`config.mk`:
```
export PLATFORM = ihp-sg13g2
export DESIGN_NAME = psum_accum
export DESIGN_NICKNAME = d
export VERILOG_FILES = /design/src/rtl/psum_accum_pkg.sv /design/src/rtl/psum_accum_sat.sv /design/src/rtl/psum_accum.sv
export SDC_FILE = /design/constraint.sdc
export NUM_CORES = 1
export LEC_CHECK = 0
export BUFFER_PORTS_ARGS = -buffer_cell sg13g2_buf_2
export CAP_MARGIN = 20
export CORE_ASPECT_RATIO = 1.2
export CORE_MARGIN = 17
export CORE_UTILIZATION = 35
export CTS_CLUSTER_SIZE = 8
export DETAILED_ROUTE_END_ITERATION = 8
export GPL_TIMING_DRIVEN = 1
export PLACE_DENSITY = 0.62
export SLEW_MARGIN = 10
export SYNTH_ARGS = -nofsm -noshare
export SYNTH_HDL_FRONTEND = slang
export SYNTH_SLANG_ARGS = --single-unit
```
`constraint.sdc`:
```
create_clock -name clk -period 6.05 [get_ports clk]
set_clock_uncertainty 0.15 [all_clocks]
set_input_delay 0.605 -clock clk [delete_from_list [all_inputs] [get_ports clk]]
set_output_delay 0.605 -clock clk [all_outputs]
set_load 0.05 [all_outputs]
```
`src/rtl/psum_accum_pkg.sv`:
```
// Shared constants and signed types for the partial-sum accumulator.
// Read by psum_accum and psum_sat; the PSUM_ACCUM_SAT_EN build option lives in those files.
package psum_pkg;
    localparam int BW      = 8;
    localparam int BW_PSUM = 2 * BW + 6;
    localparam int MAX_LEN = 16;
    localparam int LEN_BW  = 5;
    localparam int CNT_BW  = $clog2(MAX_LEN);
    localparam int ACC_BW  = BW_PSUM + $clog2(MAX_LEN);
    localparam int OUT_BW  = 24;

    typedef logic signed [BW_PSUM-1:0] psum_t;
    typedef logic signed [ACC_BW-1:0]  acc_t;
    typedef logic signed [OUT_BW-1:0]  out_t;

    // Zero is treated as one chunk; anything above MAX_LEN is clamped to MAX_LEN.
    function automatic logic [LEN_BW-1:0] clamp_len(input logic [LEN_BW-1:0] len);
        logic [LEN_BW-1:0] res;
        res = len;
        if (len == '0) begin
            res = LEN_BW'(1);
        end else if (len > LEN_BW'(MAX_LEN)) begin
            res = LEN_BW'(MAX_LEN);
        end
        return res;
    endfunction
endpackage

```
`src/rtl/psum_accum_sat.sv`:
```
// Accumulator-to-output converter: saturates when PSUM_ACCUM_SAT_EN is defined, else wraps.
// clamp_o reports that the value did not fit in OUT_BW bits.
module psum_sat
    import psum_pkg::*;
(
    input  acc_t acc_i,
    output out_t data_o,
    output logic clamp_o
);
    // The value fits only when every bit from OUT_BW-1 upward equals the sign bit.
    logic [ACC_BW-OUT_BW:0] top_bits;
    logic                   ovf_pos;
    logic                   ovf_neg;

    assign top_bits = acc_i[ACC_BW-1:OUT_BW-1];
    assign ovf_pos  = ~top_bits[ACC_BW-OUT_BW] & (|top_bits);
    assign ovf_neg  = top_bits[ACC_BW-OUT_BW] & ~(&top_bits);
    assign clamp_o  = ovf_pos | ovf_neg;

`ifdef PSUM_ACCUM_SAT_EN
    always_comb begin
        data_o = acc_i[OUT_BW-1:0];
        if (ovf_pos) begin
            data_o = {1'b0, {(OUT_BW-1){1'b1}}};
        end else if (ovf_neg) begin
            data_o = {1'b1, {(OUT_BW-1){1'b0}}};
        end
    end
`else
    assign data_o = acc_i[OUT_BW-1:0];
`endif
endmodule

```
`src/rtl/psum_accum.sv`:
```
// Two-stage accumulator: registers MAC partial sums and sums LEN of them per dot product.
// Defining PSUM_ACCUM_SAT_EN saturates the result and adds the sat_flag output.
module psum_accum
    import psum_pkg::*;
(
    input  logic               clk,
    input  logic               reset_n,
    input  logic [LEN_BW-1:0]  cfg_len,
    input  logic               in_valid,
    output logic               in_ready,
    input  logic [BW_PSUM-1:0] in_psum,
    output logic               out_valid,
    input  logic               out_ready,
    output logic [OUT_BW-1:0]  out_data,
`ifdef PSUM_ACCUM_SAT_EN
    output logic               sat_flag,
`endif
    output logic               busy
);
    logic [CNT_BW-1:0] cnt_q, cnt_d;
    logic [LEN_BW-1:0] len_q, len_d;
    psum_t             r1_psum_q, r1_psum_d;
    logic              r1_v_q, r1_v_d;
    logic              r1_first_q, r1_first_d;
    logic              r1_last_q, r1_last_d;
    acc_t              acc_q, acc_d;
    logic              out_valid_q, out_valid_d;
    out_t              out_data_q, out_data_d;
`ifdef PSUM_ACCUM_SAT_EN
    logic              sat_q, sat_d;
`endif

    logic              stall;
    logic              accept;
    logic [LEN_BW-1:0] len_sel;
    logic              is_last;
    acc_t              acc_base;
    acc_t              acc_n;
    out_t              conv_data;
    logic              conv_clamp;

    psum_sat u_sat (
        .acc_i   (acc_n),
        .data_o  (conv_data),
        .clamp_o (conv_clamp)
    );

    always_comb begin
        stall    = out_valid_q & ~out_ready;
        accept   = in_valid & ~stall;
        // A new group samples cfg_len now; later beats keep the length latched at its start.
        len_sel  = (cnt_q == '0) ? clamp_len(cfg_len) : len_q;
        is_last  = (LEN_BW'(cnt_q) == (len_sel - LEN_BW'(1)));
        acc_base = r1_first_q ? '0 : acc_q;
        acc_n    = acc_base + {{(ACC_BW-BW_PSUM){r1_psum_q[BW_PSUM-1]}}, r1_psum_q};

        cnt_d       = cnt_q;
        len_d       = len_q;
        r1_psum_d   = r1_psum_q;
        r1_v_d      = r1_v_q;
        r1_first_d  = r1_first_q;
        r1_last_d   = r1_last_q;
        acc_d       = acc_q;
        out_valid_d = out_valid_q;
        out_data_d  = out_data_q;
`ifdef PSUM_ACCUM_SAT_EN
        sat_d       = sat_q;
`endif

        if (!stall) begin
            r1_v_d = accept;
            if (accept) begin
                r1_psum_d  = in_psum;
                r1_first_d = (cnt_q == '0);
                r1_last_d  = is_last;
                cnt_d      = is_last ? '0 : cnt_q + CNT_BW'(1);
                len_d      = len_sel;
            end
            // Not stalled means any current result is being taken, so a new one lands bubble-free.
            out_valid_d = r1_v_q & r1_last_q;
            if (r1_v_q) begin
                acc_d = acc_n;
                if (r1_last_q) begin
                    out_data_d = conv_data;
`ifdef PSUM_ACCUM_SAT_EN
                    sat_d      = conv_clamp;
`endif
                end
            end
        end
    end

    always_ff @(posedge clk) begin
        if (!reset_n) begin
            cnt_q       <= '0;
            len_q       <= LEN_BW'(1);
            r1_psum_q   <= '0;
            r1_v_q      <= 1'b0;
            r1_first_q  <= 1'b0;
            r1_last_q   <= 1'b0;
            acc_q       <= '0;
            out_valid_q <= 1'b0;
            out_data_q  <= '0;
`ifdef PSUM_ACCUM_SAT_EN
            sat_q       <= 1'b0;
`endif
        end else begin
            cnt_q       <= cnt_d;
            len_q       <= len_d;
            r1_psum_q   <= r1_psum_d;
            r1_v_q      <= r1_v_d;
            r1_first_q  <= r1_first_d;
            r1_last_q   <= r1_last_d;
            acc_q       <= acc_d;
            out_valid_q <= out_valid_d;
            out_data_q  <= out_data_d;
`ifdef PSUM_ACCUM_SAT_EN
            sat_q       <= sat_d;
`endif
        end
    end

    assign in_ready  = ~stall;
    assign out_valid = out_valid_q;
    assign out_data  = out_data_q;
    assign busy      = (cnt_q != '0) | r1_v_q | out_valid_q;

`ifdef PSUM_ACCUM_SAT_EN
    assign sat_flag = sat_q;
`else
    logic unused_clamp;
    assign unused_clamp = conv_clamp;
`endif
endmodule

```
==> out/qor.yml, run 1 <==
status: "finished with violations"
violations: "max-fanout violations"
die_area_sq_um: 44600
cts_tree: "built"
grt_overflow: 0
synth_cells: 831
crit_type: "flip-flop to flip-flop"
critPathLaunchType: "flip-flop"
setup_viol: 0
grt_max_degree: 17
antenna_found_initial: 0
tightest_slew_ns: 0.428
grt_pass1_wl_um: 35500
synth_top_area_share_pct: 37.0
yosysWarningCount: 1
num_tap_cells: 0
synth.most_common_cell: "nand2_1"
yosys.area.top_type: "dfrbpq_1"
rows: 50
p_per_area_nw_per_um2: 119
ir_worst_vdd_v: 0.00286
cts_sinks: 83
drv_fanout: 1
gp_congestion: 0.499
area_growth_pct: 15.5
use_metal4_pct: 0
r2r_slack_ns: 3.45
busiest_layer: "Metal2"
p_leak_nw: 1150
initial_core_util_pct: 36.0
track_usage_pct: 6.84
gr-usage-metal2_pct: 17.6
viasPerCell: 5.87
synth_top_cells_by_area: "dfrbpq_1 (37%), nand2_1 (7.3%), a21oi_1 (7.2%)"
ant_nets: 0
finalInstanceArea_sq_um: 12700
hp-class: "flip-flop to flip-flop"
cts-resized-gates: 0
post-route-min-period_ns: 2.60
dominantRegCellSynth: "dfrbpq_1"
die_h_um: 228
rsz0062_at_grt: "no"
crit_path_end_kind: "flip-flop"
insertion_delay_ns: 0.31
use_metal3_pct: 10.6
drv_cap: 0
min_period_over_period_pct: 42.9
fin_setup_tns_ns: 0
clk_path_buf_depth: 2
wirelength_um: 22400
core_area_sq_um: 30500
slew_violations: 0
h-tree-depth: 4
critPathRequiredTime_ns: 6.04
synth.distinct_cells: 33
fillCellCount: 1993
drive_gt1_share_pct: 7.71
io_buffers: 57
postCtsSetupBuffers: 0
cts-root-buf: "buf_8"
netlist_area_sq_um: 11000
ioPinCount: 58
critPathArrivalTime_ns: 2.59
grt_pass1_vias: 5703
n_antenna_cell: 0
via_count: 5787
totalPowerFinal_mw: 1.51
crit_path_max_fanout: 7
synth_area_per_cell_sq_um: 13.2
nets: 1006
dr.pass1.iters: 5
die_w_um: 196
synth-seq-cells: 83
whs_ns: 0.149
placed_area_sq_um: 11900
dp_hpwl_um: 17600
seq_area_frac_synth_pct: 37.0
hold_viol: 0
postCtsHoldBufs: 0
cts_buffers: 17
first_iter_violations: 271
wl_per_cell_um: 22.8
fmax_ghz: 0.385
drc: 0
clk_pin_slew_ns: 0.03
slew-limit-headroom_pct: 82.9
synth_commonest_cells: "nand2_1 (111), nor2_1 (92), a21oi_1 (87)"
-- worst max-delay path, cell delays in order (launching register included) --
cell and delay, ns:
dfrbpq_1 0.22, buf_1 0.17, buf_1 0.19, buf_1 0.18, buf_1 0.15, o21ai_1 0.10, and3_1 0.10, o21ai_1 0.08
nand3_1 0.21, a221oi_1 0.28, buf_1 0.19, or3_1 0.11, nand4_1 0.12, a221oi_1 0.19
-- stage by stage --
stage          util (%)  worst slack (ns)  std cells
5_1_grt            41.6              3.18        986
4_1_cts            41.6              3.48        986
3_3_place_gp       38.9              3.59        956
6_report           41.6              3.45        986
3_5_place_dp       38.9              3.53        956
2_1_floorplan         -              4.00        913
-- final timing paths --
check / from / end / cells past startpoint
max: r1_first_q / acc_q[23] / 13
min: out_data[14] / out_data[14] / 2
max reg2reg: r1_first_q / acc_q[23] / 13
min reg2reg: out_data[14] / out_data[14] / 2
-- registers in the layout, summed over array words and instances, names as in the netlist --
name,cells
acc_q,24
cnt_q,4
len_q,5
out_data,24
out_valid,1
r1_first_q,1
r1_last_q,1
r1_psum_q,22
r1_v_q,1
-- report_power, final --
part | total [mW] | switching, mW | internal (mW)
Sequential | 0.782 | 0.0158 | 0.766
Combinational | 0.135 | 0.0851 | 0.0499
Clock | 0.591 | 0.188 | 0.402
Total | 1.51 | 0.289 | 1.22
-- cells in the final DEF, fill, tap and decap left out, types with 10 or more instances in the layout --
| cell type | Yosys | routed |
|---|---|---|
| and2_1 | 30 | 30 |
| a21oi_1 | 87 | 87 |
| nand2_1 | 111 | 111 |
| a221oi_1 | 14 | 14 |
| nor2_1 | 92 | 92 |
| nor2b_1 | 17 | 17 |
| a22oi_1 | 17 | 17 |
| nand4_1 | 11 | 11 |
| dfrbpq_1 | 83 | 83 |
| nor3_1 | 32 | 32 |
| o21ai_1 | 75 | 75 |
| and3_1 | 10 | 10 |
| buf_1 | 64 | 66 |
| tiehi | 1 | 83 |
| nand3_1 | 30 | 30 |
| mux2_1 | 11 | 11 |
| or2_1 | 13 | 13 |
| inv_1 | 30 | 43 |
| xor2_1 | 14 | 14 |
| buf_16 | 1 | 16 |
| buf_2 | 7 | 57 |
| xnor2_1 | 27 | 27 |
-- layout make-up --
type                            count  area [sq um]  area share [%]
Multi-Input combinational cell    637          6030            47.6
Sequential cell                    83          4070            32.1
Timing Repair Buffer              123           996            7.86
Clock buffer                       17           749            5.91
Tie cell                           83           602            4.75
Inverter                           30           163            1.29
Clock inverter                     13          70.8           0.558
-- cells by family (layout without fill, tap and decap cells) --
group | after synthesis | after routing | share of synthesized area, %
buffers and inverters | 110 | 183 | 7.94
DFF | 83 | 83 | 37.0
muxes | 11 | 11 | 1.82
AOI/OAI and AO/OA | 200 | 200 | 17.7
other | 1 | 83 | 0.0661
and+or+nand+nor | 385 | 385 | 30.0
xor gates and xnor gates | 41 | 41 | 5.42
-- layer usage --
layer	share of wire, %	wire length [um]	up-vias
Metal1	-	-	3104
Metal4	1.8	410	0
Metal3	43	9640	95
Metal2	55	12400	2588
Metal5	0	0	-
Power figures use the tool's default switching activity.
==> run 2, diff against run 1 <==
--- a/config.mk
+++ b/config.mk
@@ -13,7 +13,7 @@
 export CTS_CLUSTER_SIZE = 8
 export DETAILED_ROUTE_END_ITERATION = 8
 export GPL_TIMING_DRIVEN = 1
-export PLACE_DENSITY = 0.62
+export PLACE_DENSITY = 0.64
 export SLEW_MARGIN = 10
 export SYNTH_ARGS = -nofsm -noshare
 export SYNTH_HDL_FRONTEND = slang
==> constraint.sdc (replaced) <==
create_clock -name clk -period 2.1 [get_ports clk]
set_clock_uncertainty 0.15 [all_clocks]
set_input_delay 0.21 -clock clk [delete_from_list [all_inputs] [get_ports clk]]
set_output_delay 0.21 -clock clk [all_outputs]
set_load 0.05 [all_outputs]
==> run 2 against run 1 <==
The flow still finishes with violations (max-fanout violations). Sequential power increased to 2.9 times the previous value. Sequential cell count unchanged. Cell area increased by 6.8%. Worst hold slack worse by 0.11 ns. Setup slack lost 3.4 ns. Routed wire length rose by 3.7%. Critical path type unchanged.
==> out/qor.yml, run 2 (synthesis gave the netlist of run 1 again) <==
die_area_sq_um: 44600  # unchanged
ir_worst_vdd_v: 0.00532  # +86%
fillCellCount: 1932  # -3.1%
clkPwrFrac_pct: 38.7  # -0.5 points
crit_path_end_kind: "flip-flop"
drc: 0  # unchanged
layout_setup_ws_ns: 0.0261  # -3.43 ns
path_buf_inv: 3  # -2
place_ws_ns: -0.0299  # -3.56 ns
most-common-layout-cells: "nand2_1 (110), buf_1 (99), nor2_1 (92)"
viasPerCell: 5.68  # -3.3%
crit_path_max_fanout: 8  # +1
die_w_um: 196  # unchanged
fin_cells: 1060  # +7.5%
drv_cap: 0  # unchanged
swShare_pct: 19.2  # about the same
rsz0062_at_grt: "yes"
crit_type: "flip-flop to flip-flop"
critPathRequiredTime_ns: 2.12  # -3.92 ns
setup_viol: 0  # unchanged
clk_path_buf_depth: 2  # unchanged
area_growth_pct: 23.3
num_tap_cells: 0  # unchanged
crit_top_cell: "o21ai_1"
path_cells: "buf_8, nor2b_1, a22oi_1, o21ai_1, and3_1, o21ai_1, nand3_1, a221oi_1, buf_2, buf_1, o21ai_1, nand4_1, a21oi_1"
p_leak_nw: 1110  # -3.1%
metal4_length_um: 895  # +120%
layout_commonest_cell: "nand2_1"
initial_core_util_pct: 36.0  # unchanged
finalInstanceArea_sq_um: 13500  # +6.8%
cts_buffers: 17  # unchanged
critPathArrivalTime_ns: 2.09  # -0.50 ns
wirelength_um: 23300  # +3.7%
die_h_um: 228  # unchanged
hp-class: "input port to flip-flop"
nets: 1080  # +7.4%
post-route-min-period_ns: 2.07  # -0.521 ns
dp_cells: 994  # +4.0%
utilization_pct: 44.4  # +2.8 points
grt_overflow: 0  # unchanged
whs_ns: 0.0425  # -0.107 ns
antenna_found_initial: 0  # unchanged
seqPwrFrac_pct: 51.3  # -0.5 points
cp_slowest_cell: "dfrbpq_2"
first_iter_violations: 274  # +1.1%
via_count: 6019  # +4.0%
grt_max_degree: 17  # unchanged
critical-path-max-stage-delay_ns: 0.23  # -0.05 ns
hold_viol: 0  # unchanged
cp_top_family: "compound AO/OA/AOI/OAI gates"
h-tree-depth: 4  # unchanged
critPathLaunchType: "flip-flop"
netSwitchingPower_mw: 0.842  # +190%
wl_metal2_um: 12800  # +3.6%
wl_per_cell_um: 22.0  # -3.5%
insertion_delay_ns: 0.31  # about the same
power.internal_mw: 3.55  # +190%
gp_congestion: 0.497  # -0.36%
n_antenna_cell: 0  # unchanged
clk_pin_slew_ns: 0.03  # about the same
status: "finished with violations"
cts_sinks: 83  # unchanged
power_frac_comb_pct: 10.0  # +1.0 points
min_period_over_period_pct: 98.8  # +56 points
p_per_area_nw_per_um2: 325  # +170%
dr.pass1.iters: 4  # -1
core_area_sq_um: 30500  # unchanged
cts-root-buf: "buf_8"
placed_area_sq_um: 12100  # +2.4%
track_usage_pct: 7.05  # +0.21 points
ioPinCount: 58  # unchanged
dp_hpwl_um: 18100  # +2.8%
rows: 50  # unchanged
ant_nets: 0  # unchanged
drv_fanout: 1  # unchanged
slew_violations: 0  # unchanged
grt_pass1_vias: 6015  # +5.5%
wl_metal3_um: 9540  # -1.1%
drive_gt1_share_pct: 10.2  # +2.5 points
tightest_slew_ns: 0.380  # -0.0481 ns
fmax_ghz: 0.482  # +25%
violations: "max-fanout violations"
slew-limit-headroom_pct: 84.9  # +1.9 points
cts_tree: "built"
grt_pass1_wl_um: 37000  # +4.4%
io_buffers: 57  # unchanged
[run 2: cell count changes in the layout (fill, tap and decap cells not counted), moves of 4 or more]
| cell | previous run | this run |
|---|---|---|
| a21oi_1 | 87 | 83 |
| dlygate4sd3_1 | 0 | 24 |
| buf_2 | 57 | 73 |
| dfrbpq_1 | 83 | 75 |
| buf_1 | 66 | 99 |
| dfrbpq_2 | 0 | 8 |
| a21oi_2 | 0 | 4 |
[run 2: worst min-delay path, stage by stage]
cell,delay [ns]
buf_2,0.06
nor2b_1,0.08
nand3_1,0.05
a21oi_1,0.05
[run 2: area by class of cell]
| type | instances | area, sq um | area share [%] |
|---|---|---|---|
| Clock buffer | 17 | 749 | 5.54 |
| Clock inverter | 13 | 70.8 | 0.523 |
| Tie cell | 83 | 602 | 4.45 |
| Inverter | 30 | 163 | 1.21 |
| Multi-Input combinational cell | 637 | 6070 | 44.9 |
| Timing Repair Buffer | 197 | 1800 | 13.3 |
| Sequential cell | 83 | 4080 | 30.1 |
[run 2: through the flow]
| stage | setup TNS [ns] | power, mW |
|---|---|---|
| 6_report | 0 | 4.39 |
| 5_1_grt | -0.946 | 4.57 |
| 4_1_cts | 0 | 4.43 |
| 3_5_place_dp | -0.0299 | 2.67 |
| 3_3_place_gp | -0.00183 | 2.67 |
| 2_1_floorplan | 0 | 2.56 |
[run 2: worst paths after layout]
path / start / end / depth (start not counted) / slack (ns)
setup / recovery: r1_psum_q[8] / acc_q[22] / 13 / 0.03
hold / removal: cfg_len[2] / len_q[2] / 4 / 0.04
setup reg to reg: r1_psum_q[8] / acc_q[22] / 13 / 0.03
hold reg to reg: out_data[14] / out_data[14] / 2 / 0.15
[run 2: what timing repair did]
action / CTS / global route
cloned: 0 / 0
endpoints found under the setup margin: 4 / 17
gates resized for setup: 5 / 18
hold buffers: 24 / 0
pin swaps: 2 / 24
setup buffers: 1 / 11
endpoints found under the hold margin: 25 / 0
[run 2: layer usage]
| layer | up-vias | track usage [%] | part of all wire, % |
|---|---|---|---|
| Metal1 | 3254 | - | - |
| Metal3 | 114 | 10.6 | 41 |
| Metal4 | 0 | 0.0503 | 3.8 |
| Metal2 | 2651 | 18.6 | 55 |
| Metal5 | - | 0 | 0 |
[run 2: power by group through the flow]
stage | Clock, mW | Sequential, mW | Combinational (mW)
floorplan | 0 | 2.25 | 0.313
global route | 1.82 | 2.26 | 0.490
finish | 1.70 | 2.26 | 0.439
CTS | 1.75 | 2.25 | 0.431
global placement | 0 | 2.27 | 0.397
detailed placement | 0 | 2.27 | 0.400
==> run 3, diff against run 2 <==
==> constraint.sdc (replaced) <==
create_clock -name clk -period 1.9 [get_ports clk]
set_clock_uncertainty 0.15 [all_clocks]
set_input_delay 0.19 -clock clk [delete_from_list [all_inputs] [get_ports clk]]
set_output_delay 0.19 -clock clk [all_outputs]
set_load 0.05 [all_outputs]
==> run 3 against run 2 <==
The run ends with max-fanout violations, negative setup slack unresolved. Total power grew 12%. Cell area grew 5.7%. Critical path type unchanged. Setup slack lost 0.14 ns. Routed wire length grew 4.0%. Via count grew 5.1%. Clock power grew 12%. Critical path depth shrank 1. Sequential power grew 10%.
==> out/qor.yml, run 3 (synthesis gave the netlist of run 1 again) <==
place_ws_ns: -0.154  # -0.124 ns
crit_top_cell: "buf_2"
whs_ns: 0.0441  # +0.00159 ns
cts_sinks: 83  # unchanged
violations: "max-fanout violations, negative setup slack"
gp_congestion: 0.494  # -0.52%
cts_tree: "built"
ant_nets: 0  # unchanged
cts-root-buf: "buf_8"
crit_path_max_fanout: 8  # unchanged
multi_input_area_sq_um: 6150  # +1.3%
wl_per_cell_um: 21.3  # -2.9%
die_area_sq_um: 44600  # unchanged
fmax_ghz: 0.497  # +3.2%
ir_worst_vdd_v: 0.0101  # +90%
grt_max_degree: 17  # unchanged
nets: 1155  # +6.9%
slew_violations: 0  # unchanged
insertion_delay_ns: 0.31  # about the same
p_per_area_nw_per_um2: 344  # +6.0%
hp-class: "input port to flip-flop"
cp_top_family: "simple AND/OR/NAND/NOR gates"
most-common-layout-cells: "buf_1 (153), nand2_1 (108), nor2_1 (91)"
layout_commonest_cell: "buf_1"
initial_core_util_pct: 36.0  # unchanged
grt_overflow: 0  # unchanged
hold_viol: 0  # unchanged
path_cells: "buf_2, buf_2, nor2b_1, xnor2_1, a21oi_1, nand2b_1, nor3_1, a221oi_1, buf_2, o21ai_1, nand4_1, a221oi_1"
wirelength_um: 24200  # +4.0%
drive_gt1_share_pct: 12.9  # +2.7 points
viasPerCell: 5.58  # -1.8%
slew-limit-headroom_pct: 86.2  # +1.3 points
busiest_layer: "Metal2"
via_count: 6328  # +5.1%
drv_fanout: 1  # unchanged
critPathLaunchType: "flip-flop"
fillCellCount: 1907  # -1.3%
crit_type: "flip-flop to flip-flop"
die_w_um: 196  # unchanged
die_h_um: 228  # unchanged
drv_cap: 0  # unchanged
status: "finished with violations"
num_tap_cells: 0  # unchanged
ioPinCount: 58  # unchanged
dr.pass1.iters: 4  # unchanged
cts_buffers: 17  # unchanged
tightest_slew_ns: 0.346  # -0.0337 ns
dp_hpwl_um: 18600  # +3.0%
setup_viol: 8  # +8
cp_slowest_cell: "dfrbpq_2"
grt_pass1_wl_um: 38400  # +3.7%
gr-usage-metal2_pct: 19.6  # +1.1 points
rows: 50  # unchanged
clk_pin_slew_ns: 0.03  # about the same
grt_pass1_vias: 6108  # +1.5%
p_leak_nw: 1080  # -3.5%
post-route-min-period_ns: 2.01  # -0.0634 ns
core_area_sq_um: 30500  # unchanged
drc: 0  # unchanged
sequential_cell_area_sq_um: 4090  # +0.22%
critical-path-max-stage-delay_ns: 0.23  # about the same
critPathRequiredTime_ns: 1.90  # -0.22 ns
crit_path_end_kind: "flip-flop"
clk_path_buf_depth: 2  # unchanged
layout_setup_ws_ns: -0.111  # -0.137 ns
min_period_over_period_pct: 106  # +7.1 points
path_buf_inv: 3  # unchanged
use_metal3_pct: 10.9  # +0.34 points
area_growth_pct: 30.4
io_buffers: 57  # unchanged
use_metal4_pct: 0  # -0.050 points
rsz0062_at_grt: "yes"
n_antenna_cell: 0  # unchanged
track_usage_pct: 7.37  # +0.32 points
first_iter_violations: 329  # +20%
h-tree-depth: 4  # unchanged
critPathArrivalTime_ns: 2.01  # -0.08 ns
antenna_found_initial: 0  # unchanged
==> run 3: cell types whose count changed in the layout (fill, tap and decap cells not counted), moves of 5 or more <==
cell,previous run,this run
buf_8,2,8
buf_2,73,85
dfrbpq_2,8,13
buf_1,99,153
dfrbpq_1,75,70
==> run 3: path summary, 6_finish.rpt <==
| path | from | to | slack [ns] | depth (start not counted) |
|---|---|---|---|---|
| worst max-delay path | r1_first_q | acc_q[23] | -0.11 | 12 |
| worst min-delay path | cfg_len[3] | len_q[3] | 0.04 | 4 |
| worst max register to register | r1_first_q | acc_q[23] | -0.11 | 12 |
| worst min register to register | out_data[14] | out_data[14] | 0.14 | 2 |
==> run 3: metal layers <==
layer / wire length, um / part of all wire (%)
Metal2: 13300 / 55
Metal3: 10100 / 42
Metal4: 750 / 3.1
Metal5: 0 / 0
==> run 3: area by class of cell <==
type	instances	share of cell area, %
multi-input combinational	637	43.0
sequential	83	28.6
timing repair buffer	272	17.4
clock buffer	17	5.24
tie	83	4.21
inverter	30	1.14
clock inverter	13	0.494
==> run 3: what timing repair did <==
item | in CTS | in global routing
hold buffers | 26 | 1
hold endpoints to repair | 27 | 1
setup buffers | 12 | 11
pin swaps | 35 | 59
endpoints found under the setup margin | 17 | 35
resized for setup | 20 | 28
==> run 3: through the flow <==
step           total power [mW]  cells  instance area [sq um]  TNS [ns]  util [%]
2_1_floorplan              2.83    913                  11600         0         -
3_3_place_gp               2.98   1059                  12700     -1.06      41.7
3_5_place_dp               2.99   1059                  12700     -1.27      41.7
4_1_cts                    4.95   1127                  14100    -0.565      46.4
5_1_grt                    5.10   1135                  14300     -4.42      47.0
6_report                   4.93   1135                  14300    -0.405      47.0
==> run 3: power breakdown <==
part / total (mW) / switching (mW) / internal, mW
sequential: 2.49 / 0.0420 / 2.44
clock: 1.90 / 0.616 / 1.28
combinational: 0.540 / 0.306 / 0.234
total: 4.93 / 0.964 / 3.96
==> run 3: worst min-delay path, delay by kind of cell <==
kind | cells | cell delay, ns
compound gates | 1 | 0.05
buf+inv | 1 | 0.06
simple gates | 2 | 0.14
